File: src/rtl/mac_recv.sv
// Ethernet MAC receive path: destination filter, source/type capture, payload streaming
// through a 4-byte delay line so the trailing FCS is withheld, and end-of-frame FCS/length check.
module mac_recv #(
  parameter int MIN_FRAME_LEN = 64,
  parameter int MAX_FRAME_LEN = 1518,
  parameter int PROMISCUOUS   = 0
) (
  input  logic        clock,
  input  logic        reset,
  input  logic        rx_enable,
  input  logic [7:0]  data_in,
  input  logic [47:0] local_mac,
  output logic        active,
  output logic [7:0]  data_out,
  output logic        data_valid,
  output logic [47:0] remote_mac,
  output logic [15:0] ethertype,
  output logic        is_broadcast,
  output logic [10:0] payload_len,
  output logic        frame_good,
  output logic        frame_bad
);

  typedef enum logic [2:0] {
    ST_IDLE, ST_DST, ST_SRC, ST_TYPE, ST_PAYLOAD, ST_CHECK, ST_DISCARD
  } state_t;

  localparam logic [10:0] MIN_LEN = 11'(MIN_FRAME_LEN);
  localparam logic [10:0] MAX_LEN = 11'(MAX_FRAME_LEN);
  localparam bit          PROMISC = (PROMISCUOUS != 0);

  state_t      state_q, state_d;
  logic [10:0] count_q, count_d;
  logic [31:0] dly_q, dly_d;
  logic [31:0] crc_q, crc_d;
  logic        local_match_q, local_match_d;
  logic        bcast_match_q, bcast_match_d;
  logic [47:0] src_shadow_q, src_shadow_d;
  logic [7:0]  type_hi_q, type_hi_d;
  logic [7:0]  data_out_q, data_out_d;
  logic        data_valid_q, data_valid_d;
  logic [47:0] remote_mac_q, remote_mac_d;
  logic [15:0] ethertype_q, ethertype_d;
  logic        is_broadcast_q, is_broadcast_d;
  logic [10:0] payload_len_q, payload_len_d;
  logic        frame_good_q, frame_good_d;
  logic        frame_bad_q, frame_bad_d;

  logic [10:0] count_inc;
  logic [2:0]  mac_idx;
  logic        local_now, bcast_now;
  logic [31:0] crc_fcs;
  logic        fcs_ok, len_ok;

  // Reflected Ethernet CRC-32, one byte per call, LSB first
  function automatic logic [31:0] crc_byte(input logic [31:0] c, input logic [7:0] d);
    logic [31:0] r;
    logic        fb;
    r = c;
    for (int i = 0; i < 8; i++) begin
      fb = r[0] ^ d[i];
      r  = {1'b0, r[31:1]} ^ (fb ? 32'hEDB88320 : 32'h0);
    end
    return r;
  endfunction

  function automatic logic [7:0] mac_byte(input logic [47:0] mac, input logic [2:0] idx);
    case (idx)
      3'd0:    return mac[47:40];
      3'd1:    return mac[39:32];
      3'd2:    return mac[31:24];
      3'd3:    return mac[23:16];
      3'd4:    return mac[15:8];
      3'd5:    return mac[7:0];
      default: return 8'h00;
    endcase
  endfunction

  always_comb begin
    state_d        = state_q;
    count_d        = count_q;
    dly_d          = rx_enable ? {dly_q[23:0], data_in} : dly_q;
    crc_d          = crc_q;
    local_match_d  = local_match_q;
    bcast_match_d  = bcast_match_q;
    src_shadow_d   = src_shadow_q;
    type_hi_d      = type_hi_q;
    data_out_d     = data_out_q;
    data_valid_d   = 1'b0;
    remote_mac_d   = remote_mac_q;
    ethertype_d    = ethertype_q;
    is_broadcast_d = is_broadcast_q;
    payload_len_d  = payload_len_q;
    frame_good_d   = 1'b0;
    frame_bad_d    = 1'b0;

    count_inc = (count_q == 11'h7FF) ? count_q : count_q + 11'd1;
    mac_idx   = (state_q == ST_DST) ? count_q[2:0] : 3'd0;
    local_now = ((state_q == ST_DST) ? local_match_q : 1'b1) &&
                (data_in == mac_byte(local_mac, mac_idx));
    bcast_now = ((state_q == ST_DST) ? bcast_match_q : 1'b1) && (data_in == 8'hFF);

    crc_fcs = ~crc_q;
    fcs_ok  = (dly_q == {crc_fcs[7:0], crc_fcs[15:8], crc_fcs[23:16], crc_fcs[31:24]});
    len_ok  = (count_q >= MIN_LEN) && (count_q <= MAX_LEN);

    // Only bytes of the current frame (index >= 0) may leave the delay line into the CRC
    if (state_q == ST_IDLE || state_q == ST_CHECK) begin
      crc_d = '1;
    end else if (rx_enable && count_q >= 11'd4) begin
      crc_d = crc_byte(crc_q, dly_q[31:24]);
    end

    case (state_q)
      ST_IDLE, ST_CHECK: begin
        if (state_q == ST_CHECK) begin
          frame_good_d  = fcs_ok && len_ok;
          frame_bad_d   = !(fcs_ok && len_ok);
          payload_len_d = count_q - 11'd18;
        end
        if (rx_enable) begin
          state_d       = ST_DST;
          count_d       = 11'd1;
          local_match_d = local_now;
          bcast_match_d = bcast_now;
        end else begin
          state_d = ST_IDLE;
        end
      end
      ST_DST: begin
        if (!rx_enable) begin
          state_d = ST_IDLE;
        end else begin
          count_d       = count_inc;
          local_match_d = local_now;
          bcast_match_d = bcast_now;
          if (count_q == 11'd5) begin
            if (local_now || bcast_now || PROMISC) begin
              state_d        = ST_SRC;
              is_broadcast_d = bcast_now;
            end else begin
              state_d = ST_DISCARD;
            end
          end
        end
      end
      ST_SRC: begin
        if (!rx_enable) begin
          state_d = ST_IDLE;
        end else begin
          count_d      = count_inc;
          src_shadow_d = {src_shadow_q[39:0], data_in};
          if (count_q == 11'd11) state_d = ST_TYPE;
        end
      end
      ST_TYPE: begin
        if (!rx_enable) begin
          state_d = ST_IDLE;
        end else begin
          count_d = count_inc;
          if (count_q == 11'd12) begin
            type_hi_d = data_in;
          end else begin
            // Header complete: only now does the source/type become visible
            state_d      = ST_PAYLOAD;
            remote_mac_d = src_shadow_q;
            ethertype_d  = {type_hi_q, data_in};
          end
        end
      end
      ST_PAYLOAD: begin
        if (rx_enable) begin
          count_d = count_inc;
          if (count_q >= 11'd18) begin
            data_valid_d = 1'b1;
            data_out_d   = dly_q[31:24];
          end
        end else begin
          state_d = ST_CHECK;
        end
      end
      ST_DISCARD: begin
        if (!rx_enable) state_d = ST_IDLE;
      end
      default: state_d = ST_DISCARD;
    endcase
  end

  always_ff @(posedge clock) begin
    if (reset) begin
      state_q        <= ST_DISCARD;
      count_q        <= '0;
      dly_q          <= '0;
      crc_q          <= '1;
      local_match_q  <= 1'b0;
      bcast_match_q  <= 1'b0;
      src_shadow_q   <= '0;
      type_hi_q      <= '0;
      data_out_q     <= '0;
      data_valid_q   <= 1'b0;
      remote_mac_q   <= '0;
      ethertype_q    <= '0;
      is_broadcast_q <= 1'b0;
      payload_len_q  <= '0;
      frame_good_q   <= 1'b0;
      frame_bad_q    <= 1'b0;
    end else begin
      state_q        <= state_d;
      count_q        <= count_d;
      dly_q          <= dly_d;
      crc_q          <= crc_d;
      local_match_q  <= local_match_d;
      bcast_match_q  <= bcast_match_d;
      src_shadow_q   <= src_shadow_d;
      type_hi_q      <= type_hi_d;
      data_out_q     <= data_out_d;
      data_valid_q   <= data_valid_d;
      remote_mac_q   <= remote_mac_d;
      ethertype_q    <= ethertype_d;
      is_broadcast_q <= is_broadcast_d;
      payload_len_q  <= payload_len_d;
      frame_good_q   <= frame_good_d;
      frame_bad_q    <= frame_bad_d;
    end
  end

  assign active       = !reset && (rx_enable || state_q != ST_IDLE);
  assign data_out     = data_out_q;
  assign data_valid   = data_valid_q;
  assign remote_mac   = remote_mac_q;
  assign ethertype    = ethertype_q;
  assign is_broadcast = is_broadcast_q;
  assign payload_len  = payload_len_q;
  assign frame_good   = frame_good_q;
  assign frame_bad    = frame_bad_q;

endmodule

File: config.mk
export PLATFORM = asap7
export DESIGN_NAME = mac_recv
export DESIGN_NICKNAME = d
export VERILOG_FILES = /design/src/rtl/mac_recv.sv
export SDC_FILE = /design/constraint.sdc
export NUM_CORES = 1
export LEC_CHECK = 0
export ABC_CLOCK_PERIOD_IN_PS = 790
export BUFFER_PORTS_ARGS = -buffer_cell BUFx2_ASAP7_75t_R
export CAP_MARGIN = 20
export CORE_MARGIN = 3
export CORE_UTILIZATION = 45
export CORNER = WC
export CTS_CLUSTER_DIAMETER = 50
export DETAILED_ROUTE_END_ITERATION = 8
export GPL_TIMING_DRIVEN = 0
export PLACE_DENSITY = 0.68
export SLEW_MARGIN = 10
export SYNTH_ARGS = -nofsm -noshare
export SYNTH_HDL_FRONTEND = slang
export SYNTH_SLANG_ARGS = --single-unit
File: constraint.sdc
# times in ps, capacitances in fF
create_clock -name clock -period 790 [get_ports clock]
set_input_delay 158 -clock clock [delete_from_list [all_inputs] [get_ports clock]]
set_output_delay 158 -clock clock [all_outputs]
set_load 0.5 [all_outputs]
Word-level counts from Yosys, hierarchy flattened
Index checks and enable logic that the tools add are counted.
- register bits: 223
- input port bits: 59
- output and inout port bits: 88
- muxes and demuxes: 28
- reductions and logical operators: 30
- $lt $le $gt $ge: 4
- bitwise logic cells: 22
- equality and inequality tests: 26
- add/subtract/negate cells: 2
- operators with widths (operator ; number):
    2-to-1 mux 32 bit ; 8
    bitwise XOR 31 x 32 -> 32 bit ; 8
    case mux 8 bit (6 select lines) ; 1
    2-to-1 mux 11 bit ; 3
    == test 32 bit ; 1
    NOT 32 bit ; 1
    2-to-1 mux 3 bit ; 10
    == test 11 x 4 -> 1 bit (second input constant) ; 2
    case mux 11 bit (2 select lines) ; 1
    case mux 3 bit (6 select lines) ; 1
    == test 3 bit (second input constant) ; 5
    == test 3 x 2 -> 1 bit (second input constant) ; 4
    adder 11 x 1 -> 11 bit (second input constant) ; 1
    == test 11 bit (second input constant) ; 1
    == test 11 x 3 -> 1 bit (second input constant) ; 1
    greater-or-equal comparator 11 x 3 -> 1 bit (second input constant) ; 1
    greater-or-equal comparator 11 x 5 -> 1 bit (second input constant) ; 1
    greater-or-equal comparator 11 x 7 -> 1 bit (second input constant) ; 1
    less-or-equal comparator 11 bit (second input constant) ; 1
    subtractor 11 x 5 -> 11 bit (second input constant) ; 1
    AND reduction 3 bit ; 3
    OR reduction 3 bit ; 3
    == test 8 bit ; 1
    == test 8 bit (second input constant) ; 1
    19 further kinds ; 51

Depth between registers and ports, before layout
- word-level depth: 24
- depth in mapped cells: 11
- depth with buffers taken out: 8

Worst setup path after synthesis
OpenSTA, ideal clock, no wires.
- path type: register to register
- start point: register count_q[0]
- end point: register is_broadcast_q, in the netlist is_broadcast
- data arrival time: 566.8 ps
- data required time: 780.0 ps
- period minus slack after synthesis: 576.9 ps
- slack: 213.1 ps
- stages on the path, launching flop included: 10
- cell sequence: DFFHQNx1 -> BUFx6f -> AND3x1 -> OR4x1 -> AO32x1 -> OR4x1 -> XOR2x2 -> OR4x1 -> OR5x1 -> OA221x2
- word-level cells in the longest chain between the ends: 7
- RTL lines (item ; line ; source):
    start, declared ; 33 ; logic [10:0] count_q, count_d;
    start signal, assigned ; 209 ; count_q <= count_d;
    2-to-1 mux 3 bit ; 98 ; mac_idx = (state_q == ST_DST) ? count_q[2:0] : 3'd0;
    == test 3 bit, or another cell as far along ; 68 ; case (idx)
    case mux 8 bit (6 select lines) ; 68 ;
    == test 8 bit ; 100 ; (data_in == mac_byte(local_mac, mac_idx));
    logical AND 1 bit ; 99 ; local_now = ((state_q == ST_DST) ? local_match_q : 1'b1) &&
    logical OR 1 bit ; 138 ; if (local_now || bcast_now || PROMISC) begin
    AND reduction 4 bit (no line) * ; - ;
    end signal, assigned ; 220 ; is_broadcast_q <= is_broadcast_d;
    end, declared ; 44 ; logic is_broadcast_q, is_broadcast_d;
Mark *: on every way between the ends. The rest lies on a longest branch, timed or not.
A chain may end at the register's enable or synchronous reset.

Final worst setup path
Ends and elaborated chain as after synthesis.

==> reports/summary.txt <==
Status - finished, final reports clean
Worst path cell trace - BUFx6f > AND3x1 > OR4x1 > AO32x1 > OR4x1 > XOR2x2 > OR4x1 > OR5x1 > OA221x2
Initial Util - 45.8%
P per Cell Area - 4410 nW/µm²
GRT Overall Usage - 6.86%
Mapped Nets - 1,423
IO Port Bufs - 146
Number of distinct library cells after synthesis - 34
Mapped Area - 170 µm²
Final setup viols - 0
Avg Vias per Cell - 6.88
Via count - 11,717
DP Wirelength - 3020 µm
Reg clk slew, reported paths - 23 ps
Fillers - 1,965
Die ar. - 647 µm²
Crit path max fanout - 10
Post-CTS resize count - 0
Max incr delay on CP - 92 ps
Period minus WS final - 626 ps
#FFs+latches synth - 223
Yosys warning count - 1
Vias in the first global route - 10,409
Multi-input logic area - 79.6 µm²
Largest area contributor in the netlist - DFFHQNx1
Row count - 71
Max-cap viol count - 0
Fin. Hold Viols - 0
Remaining antenna violation count - 0
Layout cell share with drive strength beyond 1 - 51.6%
Crit path capture type - register
Max Clk Rate - 1.60 GHz
Data arrival time of the worst path - 766 ps
Num CTS Buffers - 29
Unrepaired setup endpoints after global routing - false
Min-Delay Path Class - in -> reg
Hold-fix buffers, CTS - 0
CTS H-tree depth - 1
Clock Sinks - 223
Core ar. - 372 µm²
Post-CTS setup buffer count - 0
TritonCTS clock tree - built
Headroom to the max-slew limit - 59.0%
Sequential standard cell area - 65.0 µm²
Fin nets - 1,600
# DRC - 0
Die height - 25.4 µm
ANT cells - 0
Worst path slowest cell - OR5x1
Clock root cell - BUFx4
Core Util, Final - 51.8%
DIE WIDTH - 25.4 µm
Synth Area per Inst - 0.125 µm²
Post-synth top area share - 38.2%
Worst slew pin tran - 131 ps
Clock latency at the later pin of the worst-skew pair - 153 ps
Cells after Synth - 1,364
Startpoint Class - register
Sequential-to-total area share from yosys stat - 38.2%
Commonest cells after routing, fill and taps aside - BUFx2 (403), DFFHQNx1 (223), OA211x2 (171), INVx1 (161), NAND2x1 (159)
DR iter-0 viols - 354
Number of top-level pins - 147
WL/cell - 2.26 µm
R2R setup slack - 164 ps
Gr ovfl total - 0
Maximum VDD drop - 1.27 mV
Area delta synth->final - 13.1%
Worst path required time - 930 ps
Commonest non-fill, non-tap cell in the layout - BUFx2
Routability cong. - 0.567
Crit Path Class - reg -> reg
Final Skew - 17.5 ps
Final worst path period share - 79.3%
WL final - 3850 µm
Final max-slew violation count - 0
Largest net degree at the start of global routing - 16
Dominant cells by area after synthesis - DFFHQNx1 (38%), OA211x2 (12%), BUFx2 (11%)
Global-route wire length before repair - 5740 µm
Cell mode on critical path - OR4x1
Bufs on Longest Clock Path - 3
Lkg Pwr - 2700 nW
TritonRoute pass-1 iters - 4
Setup tns final - 0 ps
==> routing by layer <==
layer | GRT usage, % | wire [µm] | vias up
M1 | - | - | 4714
M2 | 15.7 | 1540 | 6318
M3 | 13.3 | 1750 | 574
M4 | 2.95 | 439 | 111
M5 | 1.39 | 119 | 0
M6 | 0 | 0 | 0
M7 | 0 | 0 | -
==> power by group <==
part	internal (W)	switching (W)
Sequential	0.000309	0.0000192
Combinational	0.000169	0.000119
Clock	0.000135	0.0000941
Total	0.000613	0.000232
==> Yosys cell counts <==
library cell / instances
OA21x2: 14
AO222x2: 6
AO32x1: 11
AND4x1: 2
AND5x1: 7
OR5x1: 7
OR2x2: 34
XOR2x2: 27
NAND3x1: 1
OAI21x1: 4
AOI21x1: 4
OA211x2: 171
BUFx3: 2
OR4x1: 14
AO22x1: 1
AO21x1: 96
OA221x2: 1
AO221x1: 2
OR3x1: 17
NOR2x1: 17
MAJx2: 1
BUFx6f: 2
DFFHQNx1: 223
XNOR2x2: 76
AO211x2: 2
NOR3x1: 1
AND2x2: 25
BUFx2: 247
INVx2: 1
INVx1: 161
AOI211x1: 5
OAI22x1: 4
AND3x1: 19
NAND2x1: 159
==> worst max-delay path: cells and delay by family, from the launching register on <==
kind                      cells  cell delay (ps)
and+or+nand+nor               5              333
AOI/OAI and AO/OA             2              120
DFF                           1               81
xor gates and xnor gates      1               42
buffers and inverters         1               39
==> flip-flops by register name (all words and copies together) (netlist names) <==
register and flops:
bcast_match_q 1, count_q 11, crc_q 32, data_out 8, data_valid 1, dly_q 32, ethertype 16, frame_bad 1
frame_good 1, is_broadcast 1, local_match_q 1, payload_len 11, remote_mac 48, src_shadow_q 48, state_q 3, type_hi_q 8
==> metrics by stage <==
stage                     hold WS [ps]  setup slack, ps  power [W]  cell area (µm²)  instances
final                             85.9              164   0.000848              192       1703
after global routing              79.6              147   0.000875              192       1703
after CTS                         81.2              164   0.000850              192       1703
after detailed placement           103              171   0.000627              185       1652
after global placement            98.9              169   0.000626              185       1652
after floorplan                   96.7              213   0.000587              170       1364
==> logic make-up after synthesis <==
logic type | count (synthesis) | share of synthesized area (%)
compound gates | 321 | 20.9
flops | 223 | 38.2
simple gates | 303 | 16.0
xor+xnor | 103 | 9.71
fa+ha+maj | 1 | 0.0771
buf+inv | 413 | 15.0
==> final timing paths <==
check	from	end	depth (start not counted)
setup / recovery	count_q[0]	is_broadcast	9
hold / removal	reset	count_q[0]	3
setup reg to reg	count_q[0]	is_broadcast	9
hold reg to reg	local_match_q	local_match_q	2
==> layout make-up <==
type | count | share of cell area, %
Multi-Input combinational cell | 728 | 41.3
Timing Repair Buffer | 146 | 5.53
Inverter | 162 | 3.69
Sequential cell | 223 | 33.8
Tap cell | 142 | 2.15
Clock buffer | 50 | 3.83
Buffer | 251 | 9.60
Clock inverter | 1 | 0.0606
No activity file was read; power rests on OpenSTA's default activity.
